## src/rtl/gmii_rx_framer.sv

```systemverilog
`default_nettype none
// ------------------------------------------------------------------------
// gmii_rx_framer: strips preamble/SFD, hides the FCS, flags CRC/length errors.
// Revision 1.0
// ------------------------------------------------------------------------

module gmii_rx_framer #(
  parameter int MIN_LEN = 64,
  parameter int MAX_LEN = 1518
) (
  input  logic        gmii_rx_clk,
  input  logic        rst,
  input  logic        gmii_rx_dv,
  input  logic [7:0]  gmii_rxd,
  output logic        out_dv,
  output logic [7:0]  out_data,
  output logic        out_sof,
  output logic        out_eof,
  output logic        out_err,
  output logic [15:0] frame_ok_cnt,
  output logic [15:0] frame_err_cnt
);

  localparam logic [7:0]  c_PREAMBLE    = 8'h55;
  localparam logic [7:0]  c_SFD         = 8'hD5;
  localparam logic [31:0] c_CRC_INIT    = 32'hFFFF_FFFF;
  localparam logic [31:0] c_CRC_POLY    = 32'hEDB8_8320;
  localparam logic [31:0] c_CRC_RESIDUE = 32'hDEBB_20E3;
  localparam logic [10:0] c_CNT_MAX     = 11'h7FF;
  localparam logic [10:0] c_MIN_LEN     = MIN_LEN[10:0];
  localparam logic [10:0] c_MAX_LEN     = MAX_LEN[10:0];
  localparam logic [10:0] c_FCS_PLUS1   = 11'd5;
  localparam logic [2:0]  c_PRE_MAX     = 3'd7;
  localparam logic [15:0] c_STAT_MAX    = 16'hFFFF;

  typedef enum logic [1:0] {
    S_IDLE     = 2'd0,
    S_PREAMBLE = 2'd1,
    S_DATA     = 2'd2,
    S_DROP     = 2'd3
  } state_t;

  function automatic logic [31:0] crc32_byte(input logic [31:0] crc, input logic [7:0] data);
    logic [31:0] c;
    c = crc ^ {24'd0, data};
    for (int i = 0; i < 8; i++) begin
      c = c[0] ? ((c >> 1) ^ c_CRC_POLY) : (c >> 1);
    end
    return c;
  endfunction

  state_t          state_q, state_d;
  logic [2:0]      pre_cnt_q, pre_cnt_d;
  logic            post_rst_q, post_rst_d;
  logic [3:0][7:0] dline_q, dline_d;
  logic [7:0]      p_q, p_d;
  logic [10:0]     byte_cnt_q, byte_cnt_d;
  logic [31:0]     crc_q, crc_d;
  logic            sof_pend_q, sof_pend_d;
  logic            out_dv_q, out_dv_d;
  logic [7:0]      out_data_q, out_data_d;
  logic            out_sof_q, out_sof_d;
  logic            out_eof_q, out_eof_d;
  logic            out_err_q, out_err_d;
  logic [15:0]     ok_cnt_q, ok_cnt_d;
  logic [15:0]     err_cnt_q, err_cnt_d;

  logic            w_ok_inc;
  logic            w_err_inc;
  logic            w_p_valid;
  logic            w_frame_bad;
  logic [31:0]     w_crc_next;

  assign w_crc_next  = crc32_byte(crc_q, gmii_rxd);
  // P holds a real payload byte once five bytes are in (four sit in the delay line).
  assign w_p_valid   = (byte_cnt_q >= c_FCS_PLUS1);
  assign w_frame_bad = (crc_q != c_CRC_RESIDUE) || (byte_cnt_q < c_MIN_LEN) ||
                       (byte_cnt_q > c_MAX_LEN);

  always_comb begin
    state_d    = state_q;
    pre_cnt_d  = pre_cnt_q;
    post_rst_d = post_rst_q;
    dline_d    = dline_q;
    p_d        = p_q;
    byte_cnt_d = byte_cnt_q;
    crc_d      = crc_q;
    sof_pend_d = sof_pend_q;
    out_dv_d   = 1'b0;
    out_data_d = 8'd0;
    out_sof_d  = 1'b0;
    out_eof_d  = 1'b0;
    out_err_d  = 1'b0;
    w_ok_inc   = 1'b0;
    w_err_inc  = 1'b0;

    // A frame already in flight when reset lifts must not be mistaken for a new one.
    if (!gmii_rx_dv) begin
      post_rst_d = 1'b0;
    end

    case (state_q)
      S_IDLE: begin
        if (gmii_rx_dv) begin
          if (gmii_rxd == c_PREAMBLE && !post_rst_q) begin
            state_d   = S_PREAMBLE;
            pre_cnt_d = 3'd1;
          end else begin
            state_d = S_DROP;
          end
        end
      end

      S_PREAMBLE: begin
        if (!gmii_rx_dv) begin
          state_d = S_IDLE;
        end else if (gmii_rxd == c_SFD) begin
          state_d    = S_DATA;
          byte_cnt_d = 11'd0;
          crc_d      = c_CRC_INIT;
          sof_pend_d = 1'b1;
        end else if (gmii_rxd == c_PREAMBLE && pre_cnt_q < c_PRE_MAX) begin
          pre_cnt_d = pre_cnt_q + 3'd1;
        end else begin
          state_d   = S_DROP;
          w_err_inc = 1'b1;
        end
      end

      S_DATA: begin
        if (gmii_rx_dv) begin
          dline_d = {dline_q[2:0], gmii_rxd};
          p_d     = dline_q[3];
          crc_d   = w_crc_next;
          if (byte_cnt_q != c_CNT_MAX) begin
            byte_cnt_d = byte_cnt_q + 11'd1;
          end
          if (w_p_valid) begin
            out_dv_d   = 1'b1;
            out_data_d = p_q;
            out_sof_d  = sof_pend_q;
            sof_pend_d = 1'b0;
          end
        end else begin
          state_d    = S_IDLE;
          sof_pend_d = 1'b0;
          if (w_p_valid) begin
            out_dv_d   = 1'b1;
            out_data_d = p_q;
            out_sof_d  = sof_pend_q;
            out_eof_d  = 1'b1;
            out_err_d  = w_frame_bad;
            w_ok_inc   = !w_frame_bad;
            w_err_inc  = w_frame_bad;
          end else begin
            w_err_inc = 1'b1;
          end
        end
      end

      S_DROP: begin
        if (!gmii_rx_dv) begin
          state_d = S_IDLE;
        end
      end

      default: state_d = S_IDLE;
    endcase

    ok_cnt_d  = (w_ok_inc && ok_cnt_q != c_STAT_MAX) ? ok_cnt_q + 16'd1 : ok_cnt_q;
    err_cnt_d = (w_err_inc && err_cnt_q != c_STAT_MAX) ? err_cnt_q + 16'd1 : err_cnt_q;
  end

  always_ff @(posedge gmii_rx_clk) begin
    if (rst) begin
      state_q    <= S_IDLE;
      pre_cnt_q  <= 3'd0;
      post_rst_q <= 1'b1;
      dline_q    <= '0;
      p_q        <= 8'd0;
      byte_cnt_q <= 11'd0;
      crc_q      <= c_CRC_INIT;
      sof_pend_q <= 1'b0;
      out_dv_q   <= 1'b0;
      out_data_q <= 8'd0;
      out_sof_q  <= 1'b0;
      out_eof_q  <= 1'b0;
      out_err_q  <= 1'b0;
      ok_cnt_q   <= 16'd0;
      err_cnt_q  <= 16'd0;
    end else begin
      state_q    <= state_d;
      pre_cnt_q  <= pre_cnt_d;
      post_rst_q <= post_rst_d;
      dline_q    <= dline_d;
      p_q        <= p_d;
      byte_cnt_q <= byte_cnt_d;
      crc_q      <= crc_d;
      sof_pend_q <= sof_pend_d;
      out_dv_q   <= out_dv_d;
      out_data_q <= out_data_d;
      out_sof_q  <= out_sof_d;
      out_eof_q  <= out_eof_d;
      out_err_q  <= out_err_d;
      ok_cnt_q   <= ok_cnt_d;
      err_cnt_q  <= err_cnt_d;
    end
  end

  assign out_dv        = out_dv_q;
  assign out_data      = out_data_q;
  assign out_sof       = out_sof_q;
  assign out_eof       = out_eof_q;
  assign out_err       = out_err_q;
  assign frame_ok_cnt  = ok_cnt_q;
  assign frame_err_cnt = err_cnt_q;

endmodule

`default_nettype wire

```

## config.mk

```make
export PLATFORM = asap7
export DESIGN_NAME = gmii_rx_framer
export DESIGN_NICKNAME = d
export VERILOG_FILES = /design/src/rtl/gmii_rx_framer.sv
export SDC_FILE = /design/constraint.sdc
export NUM_CORES = 1
export LEC_CHECK = 0
export ABC_AREA = 1
export BUFFER_PORTS_ARGS = -buffer_cell BUFx2_ASAP7_75t_R
export CORE_MARGIN = 1
export CORE_UTILIZATION = 45
export CORNER = BC
export DETAILED_ROUTE_END_ITERATION = 12
export GPL_ROUTABILITY_DRIVEN = 0
export SYNTH_ARGS = -nofsm -noshare
export SYNTH_HDL_FRONTEND = slang
export SYNTH_SLANG_ARGS = --single-unit
```

## constraint.sdc

```tcl
# times in ps, capacitances in fF
create_clock -name gmii_rx_clk -period 310 [get_ports gmii_rx_clk]
set_clock_uncertainty 15 [all_clocks]
set_input_delay 0 -clock gmii_rx_clk [delete_from_list [all_inputs] [get_ports gmii_rx_clk]]
set_output_delay 0 -clock gmii_rx_clk [all_outputs]
set_load 1 [all_outputs]
```

==> results of run 1 <==
[logic make-up after synthesis]
family	synth area share, %
buf+inv	7.33
flops	32.8
compound gates	23.7
simple gates	23.2
xor+xnor	13.0
[synthesized netlist by cell type (all sizes together)]
cell type	instances
DFFHQN	134
INV	125
NAND2	94
NOR2	91
XOR2	86
AOI21	70
AO21	67
OAI21	65
OA21	64
BUF	37
AND2	36
NAND3	23
AND3	13
XNOR2	11
NOR3	5
OR2	4
AND4	3
OR4	3
OA211	1
OR5	1
[sequential cells by signal (all words and copies together) (netlist names), 2 cells and up]
name / cells
crc_q: 32
dline_q: 32
frame_err_cnt: 16
frame_ok_cnt: 16
byte_cnt_q: 11
out_data: 8
p_q: 8
pre_cnt_q: 3
state_q: 2
[per-layer routing]
layer	routed length (um)	track usage, %	part of all wire [%]	vias to the layer above
M1	-	-	-	3187
M2	981	20.0	45	4199
M4	106	1.79	4.8	48
M3	1070	16.2	49	235
M6	0	0	0	0
M7	0	0	0	-
M5	46	1.95	2.1	0
[area by class of cell]
cell class              instances  area [um^2]
clock inverters                13         3.27
fillers                      1368          127
inverters                     125         5.69
multi-input cells             637         71.5
well taps                     120         3.50
repair buffers                126         9.55
flip-flops and latches        134         39.1
clock buffers                  19         4.04
[how the worst max path moves through the flow]
stage                     slack, ps  cells after the start                end
after floorplan                  65                     10  frame_err_cnt[10]
after global placement           47                      9   frame_ok_cnt[12]
after detailed placement         44                     10      byte_cnt_q[5]
after CTS                        36                     11           crc_q[1]
after global routing             25                     11           crc_q[1]
final                            33                     11           crc_q[1]
[repair_timing]
| action | CTS | global route |
|---|---|---|
| resized for setup | 0 | 0 |
| endpoints found under the hold margin | 63 | 0 |
| hold buffers | 55 | 0 |
[report_power, final]
group / switching (mW) / internal (mW) / total (mW)
logic: 0.713 / 0.772 / 1.49
registers: 0.108 / 0.836 / 0.944
clock network: 0.351 / 0.413 / 0.764
total: 1.17 / 2.02 / 3.19
[worst register-to-register path: cells and delay by family (launching register included)]
kind	cells	stage delay (ps)
buf+inv	5	93
compound gates	4	81
flops	1	52
simple gates	2	26
==> impl_metrics.csv, run 1 <==
group,metric,value,unit
sta,rsz0062_at_grt,"no",
synthesis,post_synth_inst_count,933,
setup_path,cp_slowest_stage_delay,52,ps
clock_network,clockBufferDepth,2,
setup_path,crit_family,"buffers and inverters",
sta,timing.final.max_slew_violations,0,
synthesis,post-synth-top-area-fraction,32.8,%
synthesis,total_of_warnings_raised_by_yosys,1,
sta,timing.slew.headroom,56.2,%
setup_path,worst_ep_required_time,347,ps
pwr,p_per_area,23400,nW/um^2
setup_path,critical_path.n_buffers_inverters,5,
sta,maxClockFrequency,3610,MHz
floorplan,area_enclosed_by_the_die_boundary,334,um^2
floorplan,initial_utilization,45.3,%
placement,count_of_placed_standard_cells_including_taps,1087,
run_status,run_status,"finished, final reports clean",
sta,final_period_minus_worst_setup_slack,277,ps
synthesis,syn-cell-area,119,um^2
floorplan,die_width,18.3,um
placement,dp_hpwl,1.57,mm
layout,flow.area_growth_from_synthesis,14.5,%
min_path,timing.hold.worst_endpoint,"dline_q[5]",
detailed_routing,detailedRoute.firstIterationViolations,142,
pwr,power.static_leakage,89.3,nW
global_routing,grt.total_usage,8.21,%
global_routing,grt_max_degree,46,
synthesis,syn-num-nets,944,
setup_path,worst_r2r_startpoint,"state_q[1]",
setup_path,r2r_cells,11,
layout,antenna_cells,0,
clock_network,tritoncts,"built",
sta,final.hold.worst_slack,4.66,ps
layout,highest_count_cells_in_the_layout_ignoring_fill_and_taps,"DFFHQNx1 (134), INVx1 (116), BUFx2 (109), XOR2x2 (86), NOR2x1 (85)",
placement,portBuffers,54,
global_routing,grt_overflow_total,0,
synthesis,synth-seq-area-share,32.8,%
min_path,cells_on_worst_hold_path,8,
detailed_routing,drcViolationCount,0,
clock_network,path_clk_slew,16,ps
clock_network,clockRootBuffer,"BUFx4",
layout,layout.cells.non_filler,1174,
setup_path,critPathSlowestCell,"DFFHQNx1",
setup_path,critPathCaptureType,"register",
layout,postLayoutCoreUtil,51.9,%
setup_path,worstSetupStartpointType,"register",
synthesis,netlist-cell-type-count,31,
setup_path,path_cells,"INVx2, NOR2x1, INVx1, AO21x1, AO21x1, INVx1, BUFx3, OA21x2, NOR2x1, BUFx2, OAI21x1",
pwr,power.ir.vdd_worst,7.71,mV
detailed_routing,detail_route.wirelength,2.20,mm
setup_path,critical_path_class,"register to register",
clock_network,numCtsBuffers,17,
layout,layout_net_count,1052,
detailed_routing,avgRoutedWirePerCell,1.88,um
floorplan,row_count,60,
sta,layout_worst_path_cycle_share,89.4,%
placement,dpl-instance-area,125,um^2
global_routing,first_pass_grt_wire_length,3.60,mm
floorplan,chipHeight,18.3,um
detailed_routing,drt.antenna.violating_nets,0,
sta,post-route-worst-setup-slack,33.0,ps
floorplan,floorplan.io_pins,55,
setup_path,critical_path_peak_fanout,19,
synthesis,synth-seq-cells,134,
clock_network,clock_tree.htree_level_count,4,
detailed_routing,total_number_of_vias,7669,
clock_network,post-cts-setup-buffers,0,
setup_path,setup.reg_to_reg.worst_slack,33,ps
sta,setup_violations,0,
setup_path,setup.worst_path.start,"state_q[1]",
global_routing,vias_in_the_first_global_route,7135,
pwr,power,3.19,mW
synthesis,synth.avg_cell_area,0.128,um^2
sta,slew_at_the_pin_with_the_worst_max_slew_slack,140,ps
clock_network,clock_latency_late_sink,64,ps
min_path,worstHoldPathType,"input pin to register",
detailed_routing,routed_via_density,6.53,
min_path,min-delay-start,"rst",
layout,finish.instance_area,137,um^2
detailed_routing,dr.pass1.iters,4,
sta,timing.final.hold_violations,0,
flow_run,max_cap_viol_count,0,
layout,layout.cells.most_common,"DFFHQNx1",
floorplan,core-area,263,um^2
sta,tns,0,ps
placement,placement.setup.worst_slack,43.8,ps
synthesis,synth.area.top_cells,"DFFHQNx1 (33%), XOR2x2 (12%), AOI21x1 (6.8%), OAI21x1 (6.4%), NOR2x1 (6.2%)",
layout,final_layout_size_suffix_gt1_share,37.4,%
clock_network,clock_sink_count,134,
setup_path,worst_ep_arrival_time,314,ps
setup_path,critical_path.reg2reg.endpoint,"crc_q[1]",
synthesis,yosys.area.top_type,"DFFHQNx1",
(Power assumes the default switching activity.)
==> run 2: changes to the inputs <==
--- a/config.mk
+++ b/config.mk
@@ -7,11 +7,13 @@
 export LEC_CHECK = 0
 export ABC_AREA = 1
 export BUFFER_PORTS_ARGS = -buffer_cell BUFx2_ASAP7_75t_R
+export CAP_MARGIN = 20
 export CORE_MARGIN = 1
 export CORE_UTILIZATION = 45
 export CORNER = BC
 export DETAILED_ROUTE_END_ITERATION = 12
 export GPL_ROUTABILITY_DRIVEN = 0
+export PLACE_DENSITY = 0.71
 export SYNTH_ARGS = -nofsm -noshare
 export SYNTH_HDL_FRONTEND = slang
 export SYNTH_SLANG_ARGS = --single-unit
==> run 2 against run 1 <==
Sequential share of layout area up 0.13 points. Die area unchanged. Wire length down 2.0%. Sequential power about the same. Critical endpoint is now crc_q[12]. Largest power group unchanged. Highest routed layer unchanged.
==> impl_metrics.csv, run 2 (same netlist as run 1, synthesis figures left out) <==
group,metric,value,unit
setup_path,crit_family,"compound AO/OA/AOI/OAI gates",
layout,flow.area_growth_from_synthesis,14.0,%
global_routing,grt_use_m3,16.2,%
layout,antenna_cells,0,
sta,final_period_minus_worst_setup_slack,283,ps
pwr,power.ir.vdd_worst,8.42,mV
setup_path,critical_path_class,"register to register",
global_routing,grt_overflow_total,0,
sta,final.hold.worst_slack,3.19,ps
pwr,p_per_area,23400,nW/um^2
floorplan,row_count,60,
floorplan,core-area,263,um^2
clock_network,clock_latency_late_sink,63,ps
floorplan,area_enclosed_by_the_die_boundary,334,um^2
sta,slew_at_the_pin_with_the_worst_max_slew_slack,111,ps
layout,final.fill_count,1297,
layout,layout_net_count,1051,
setup_path,critPathSlowestCell,"DFFHQNx1",
layout,finish.instance_area,136,um^2
sta,layout_worst_path_cycle_share,91.2,%
detailed_routing,m4_length,124,um
layout,layout.cells.most_common,"DFFHQNx1",
sta,tns,0,ps
sta,timing.slew.headroom,65.4,%
placement,dp_hpwl,1.53,mm
sta,rsz0062_at_grt,"no",
clock_network,clock_sink_count,134,
setup_path,worst_ep_required_time,346,ps
global_routing,grt_max_degree,45,
setup_path,path_cells,"INVx2, NOR2x1, INVx1, AO21x1, AO21x1, INVx1, BUFx6f, OA21x2, NOR2x1, OAI21x1",
global_routing,gr-usage-m4,1.45,%
setup_path,critPathCaptureType,"register",
setup_path,cp_slowest_stage_delay,52,ps
layout,multiInputGateArea,71.5,um^2
clock_network,tritoncts,"built",
clock_network,clockBufferDepth,2,
layout,final-seq-area,39.1,um^2
setup_path,critical_path.n_buffers_inverters,4,
placement,dpl-instance-area,125,um^2
detailed_routing,detail_route.wirelength,2.16,mm
global_routing,first_pass_grt_wire_length,3.54,mm
run_status,run_status,"finished, final reports clean",
detailed_routing,total_number_of_vias,7749,
global_routing,top_usage_layer,"M2",
layout,highest_count_cells_in_the_layout_ignoring_fill_and_taps,"DFFHQNx1 (134), INVx1 (116), BUFx2 (107), XOR2x2 (86), NOR2x1 (85)",
detailed_routing,m2Wirelength,903,um
clock_network,path_clk_slew,14,ps
floorplan,initial_utilization,45.3,%
layout,final_layout_size_suffix_gt1_share,37.3,%
detailed_routing,dr_wl_m3,1.09,mm
setup_path,worst_ep_arrival_time,319,ps
detailed_routing,drcViolationCount,0,
sta,timing.final.hold_violations,0,
detailed_routing,drt.antenna.violating_nets,0,
sta,maxClockFrequency,3540,MHz
setup_path,worstSetupStartpointType,"register",
detailed_routing,avgRoutedWirePerCell,1.84,um
sta,setup_violations,0,
clock_network,numCtsBuffers,17,
sta,timing.final.max_slew_violations,0,
detailed_routing,detailedRoute.firstIterationViolations,162,
flow_run,max_cap_viol_count,0,
setup_path,critical_path_peak_fanout,24,
detailed_routing,routed_via_density,6.61,
floorplan,floorplan.io_pins,55,
global_routing,global_route.usage.m2,18.9,%
layout,largestRegisters,"crc_q: 32 flops, dline_q: 32 flops",
global_routing,grt.total_usage,7.93,%
placement,portBuffers,54,
detailed_routing,dr.pass1.iters,4,
min_path,worstHoldPathType,"input pin to register",
global_routing,vias_in_the_first_global_route,7239,
floorplan,die_width,18.3,um
clock_network,clockRootBuffer,"BUFx4",
pwr,power.static_leakage,89.2,nW
floorplan,chipHeight,18.3,um
clock_network,clock_tree.htree_level_count,4,
-- run 2: cell count changes in the layout (fill, tap and decap cells not counted) --
| cell | delta |
|---|---|
| INVx5 | -1 |
| INVx3 | +2 |
| INVx8 | +1 |
| BUFx12 | -1 |
| BUFx2 | -2 |
| INVx6 | +1 |
| CKINVDCx5p33 | -2 |
| BUFx3 | +1 |
-- run 2: metal layers --
metal	up-vias	part of all wire, %
M1	3185	-
M2	4242	42
M3	277	50
M4	45	5.7
M5	0	2.0
M6	0	0
M7	-	0
-- run 2: final timing paths --
path,start,end,slack (ps),cells after the start
max,state_q[1],crc_q[12],27,10
max reg2reg,state_q[1],crc_q[12],27,10
min,gmii_rxd[2],dline_q[2],3,7
min reg2reg,dline_q[28],dline_q[28],20,1
-- run 2: power by group --
part | internal, mW | switching, mW
Clock | 0.392 | 0.350
Combinational | 0.776 | 0.714
Sequential | 0.836 | 0.108
-- run 2: timing repair --
action / CTS / global route
setup buffers: 0 / 0
hold endpoints to repair: 115 / 0
hold buffers: 53 / 0
gates resized for setup: 0 / 0
-- run 2: worst register-to-register path: cells and delay by family, from the launching register on --
kind                   cells  stage delay (ps)
AOI/OAI and AO/OA          4               99
buffers and inverters      4               79
DFF                        1               52
and+or+nand+nor            2               28
-- run 2: metrics by stage --
step / util (%) / setup WS, ps / power, mW / std cells
6_report: 51.6 / 27.2 / 3.18 / 1173
5_1_grt: 51.6 / 17.6 / 3.27 / 1173
4_1_cts: 51.6 / 32.0 / 3.18 / 1173
3_5_place_dp: 47.6 / 26.2 / 2.43 / 1088
3_3_place_gp: 47.6 / 32.3 / 2.42 / 1088
2_1_floorplan: - / 64.8 / 2.31 / 933
-- run 2: area by class of cell --
type / instances / area share, %
tap: 120 / 2.57
timing repair buffer: 125 / 6.98
inverter: 125 / 4.18
multi-input combinational: 637 / 52.6
sequential: 134 / 28.7
clock inverter: 14 / 2.16
clock buffer: 18 / 2.80
==> run 3: changes to the inputs <==
--- a/config.mk
+++ b/config.mk
@@ -13,6 +13,7 @@
 export CORNER = BC
 export DETAILED_ROUTE_END_ITERATION = 12
 export GPL_ROUTABILITY_DRIVEN = 0
+export GPL_TIMING_DRIVEN = 0
 export PLACE_DENSITY = 0.71
 export SYNTH_ARGS = -nofsm -noshare
 export SYNTH_HDL_FRONTEND = slang
==> constraint.sdc (replaced) <==
# times in ps, capacitances in fF
create_clock -name gmii_rx_clk -period 277 [get_ports gmii_rx_clk]
set_clock_uncertainty 15 [all_clocks]
set_input_delay 0 -clock gmii_rx_clk [delete_from_list [all_inputs] [get_ports gmii_rx_clk]]
set_output_delay 0 -clock gmii_rx_clk [all_outputs]
set_load 1 [all_outputs]
==> run 3 against run 2 <==
Largest power group unchanged. Combinational power rose by 13%. Global-route usage rose by 0.42 points. Total power rose by 16%. Die area did not move. First-iteration DRC count fell by 24%. Cell area rose by 1.8%. Count of clock-buffer cells in the layout rose by 2.
==> impl_metrics.csv, run 3 (same netlist as run 1, synthesis figures left out) <==
group,metric,value,unit
detailed_routing,dr.pass1.iters,3,
detailed_routing,routed_via_density,6.70,
placement,dp_hpwl,1.65,mm
pwr,clockPowerShare,25.1,%
global_routing,first_pass_grt_wire_length,3.66,mm
sta,tns,0,ps
floorplan,initial_utilization,45.3,%
sta,layout_worst_path_cycle_share,95.9,%
detailed_routing,detail_route.wirelength,2.29,mm
clock_network,clockBufferDepth,2,
detailed_routing,avgRoutedWirePerCell,1.92,um
detailed_routing,dr_wl_m3,1.13,mm
floorplan,core-area,263,um^2
clock_network,clock_latency_late_sink,64,ps
detailed_routing,detailedRoute.firstIterationViolations,123,
setup_path,worst_ep_arrival_time,303,ps
pwr,power.ir.vdd_worst,9.71,mV
layout,flow.area_growth_from_synthesis,16.0,%
clock_network,tritoncts,"built",
sta,final_period_minus_worst_setup_slack,266,ps
min_path,cells_on_worst_hold_path,7,
pwr,comb_power_share,46.0,%
detailed_routing,total_number_of_vias,7991,
setup_path,setup.worst_path.start,"frame_err_cnt[0]",
pwr,switching_power,1.33,mW
detailed_routing,drt.antenna.violating_nets,0,
placement,portBuffers,54,
setup_path,critical_path.reg2reg.endpoint,"frame_err_cnt[13]",
detailed_routing,m2Wirelength,962,um
setup_path,critical_path_peak_fanout,10,
clock_network,post-cts-setup-buffers,0,
layout,highest_count_cells_in_the_layout_ignoring_fill_and_taps,"BUFx2 (138), DFFHQNx1 (133), INVx1 (115), XOR2x2 (86), NOR2x1 (85)",
pwr,sequentialPowerShare,28.8,%
setup_path,r2r_cells,10,
floorplan,row_count,60,
setup_path,critPathCaptureType,"register",
detailed_routing,m4_length,160,um
layout,largestRegisters,"crc_q: 32 flops, dline_q: 32 flops",
pwr,switching_share,36.3,%
clock_network,clockRootBuffer,"BUFx4",
floorplan,area_enclosed_by_the_die_boundary,334,um^2
global_routing,grt_max_degree,17,
setup_path,setup.reg_to_reg.worst_slack,11,ps
sta,timing.final.max_slew_violations,0,
sta,slew_at_the_pin_with_the_worst_max_slew_slack,77.2,ps
setup_path,worst_ep_required_time,314,ps
run_status,run_status,"finished, final reports clean",
layout,layout.cells.most_common,"BUFx2",
sta,timing.final.hold_violations,0,
setup_path,critical_path_class,"register to register",
global_routing,grt.total_usage,8.34,%
setup_path,cp_slowest_stage_delay,51,ps
min_path,worstHoldPathType,"input pin to register",
clock_network,path_clk_slew,13,ps
setup_path,critPathSlowestCell,"DFFHQNx1",
floorplan,chipHeight,18.3,um
clock_network,numCtsBuffers,17,
sta,setup_violations,0,
detailed_routing,drcViolationCount,0,
sta,maxClockFrequency,3760,MHz
floorplan,die_width,18.3,um
clock_network,clock_tree.htree_level_count,4,
global_routing,grt_overflow_total,0,
sta,timing.slew.headroom,75.9,%
pwr,power.static_leakage,91.3,nW
setup_path,worstSetupStartpointType,"register",
layout,final.fill_count,1319,
global_routing,vias_in_the_first_global_route,7380,
flow_run,max_cap_viol_count,0,
setup_path,crit_end,"frame_err_cnt[13]",
floorplan,floorplan.io_pins,55,
layout,antenna_cells,0,
pwr,p_per_area,26500,nW/um^2
pwr,power_report.internal_total,2.34,mW
layout,final_layout_size_suffix_gt1_share,38.8,%
setup_path,path_cells,"NOR2x2, NAND2x2, NOR2x2, AND3x4, NAND2x2, NOR2x2, AOI21x1, BUFx12f, NAND2x2, AOI21x1",
setup_path,worst_r2r_startpoint,"frame_err_cnt[0]",
layout,postLayoutCoreUtil,52.6,%
sta,rsz0062_at_grt,"no",
layout,layout_net_count,1071,
clock_network,clock_sink_count,134,
-- run 3: through the flow --
stage	hold WS (ps)	setup WS (ps)	cells	total power [mW]	instance area [um^2]
finish	3.92	11.4	1193	3.67	138
global route	3.57	0.809	1193	3.77	138
CTS	2.90	12.1	1193	3.67	138
detailed placement	7.29	14.1	1107	2.74	127
global placement	7.05	12.9	1107	2.73	127
floorplan	-9.43	31.8	933	2.58	119
-- run 3: critical path: cells and delay by family, from the launching register on --
kind	cells	cell delay (ps)
DFF	1	51
and+or+nand+nor	7	110
AOI/OAI and AO/OA	2	44
buffers and inverters	1	25
-- run 3: worst min path at each step --
stage	start	end	slack (ps)
floorplan	gmii_rxd[0]	dline_q[0]	-9
global placement	gmii_rxd[0]	dline_q[0]	7
detailed placement	gmii_rxd[0]	dline_q[0]	7
CTS	rst	byte_cnt_q[5]	3
global route	rst	byte_cnt_q[5]	4
finish	rst	byte_cnt_q[5]	4
-- run 3: power by group through the flow --
stage                     combinational [mW]  clock (mW)  sequential [mW]
after global placement                  1.65           0             1.08
after CTS                               1.69       0.927             1.06
after detailed placement                1.66           0             1.08
final                                   1.69       0.921             1.06
after floorplan                         1.52           0             1.07
after global routing                    1.75       0.951             1.06
-- run 3: final cells by class --
cell class	count	area, um^2	share of cell area, %
plain buffers	37	3.06	2.21
clock buffers	20	4.68	3.38
clock inverters	12	2.93	2.12
inverters	125	5.70	4.12
multi-input cells	637	71.6	51.7
flip-flops and latches	134	39.1	28.2
well taps	120	3.50	2.53
repair buffers	108	7.87	5.69
-- run 3: what timing repair did --
| action | CTS | global route |
|---|---|---|
| hold buffers | 54 | 0 |
| resized for setup | 0 | 3 |
| endpoints found under the hold margin | 93 | 0 |
| endpoints found under the setup margin | 0 | 2 |
-- run 3: metal layers --
| layer | global-route usage [%] | part of all wire, % |
|---|---|---|
| M2 | 20.0 | 42 |
| M7 | 0 | 0 |
| M6 | 0 | 0 |
| M3 | 16.8 | 49 |
| M4 | 1.96 | 7.0 |
| M5 | 1.83 | 2.0 |
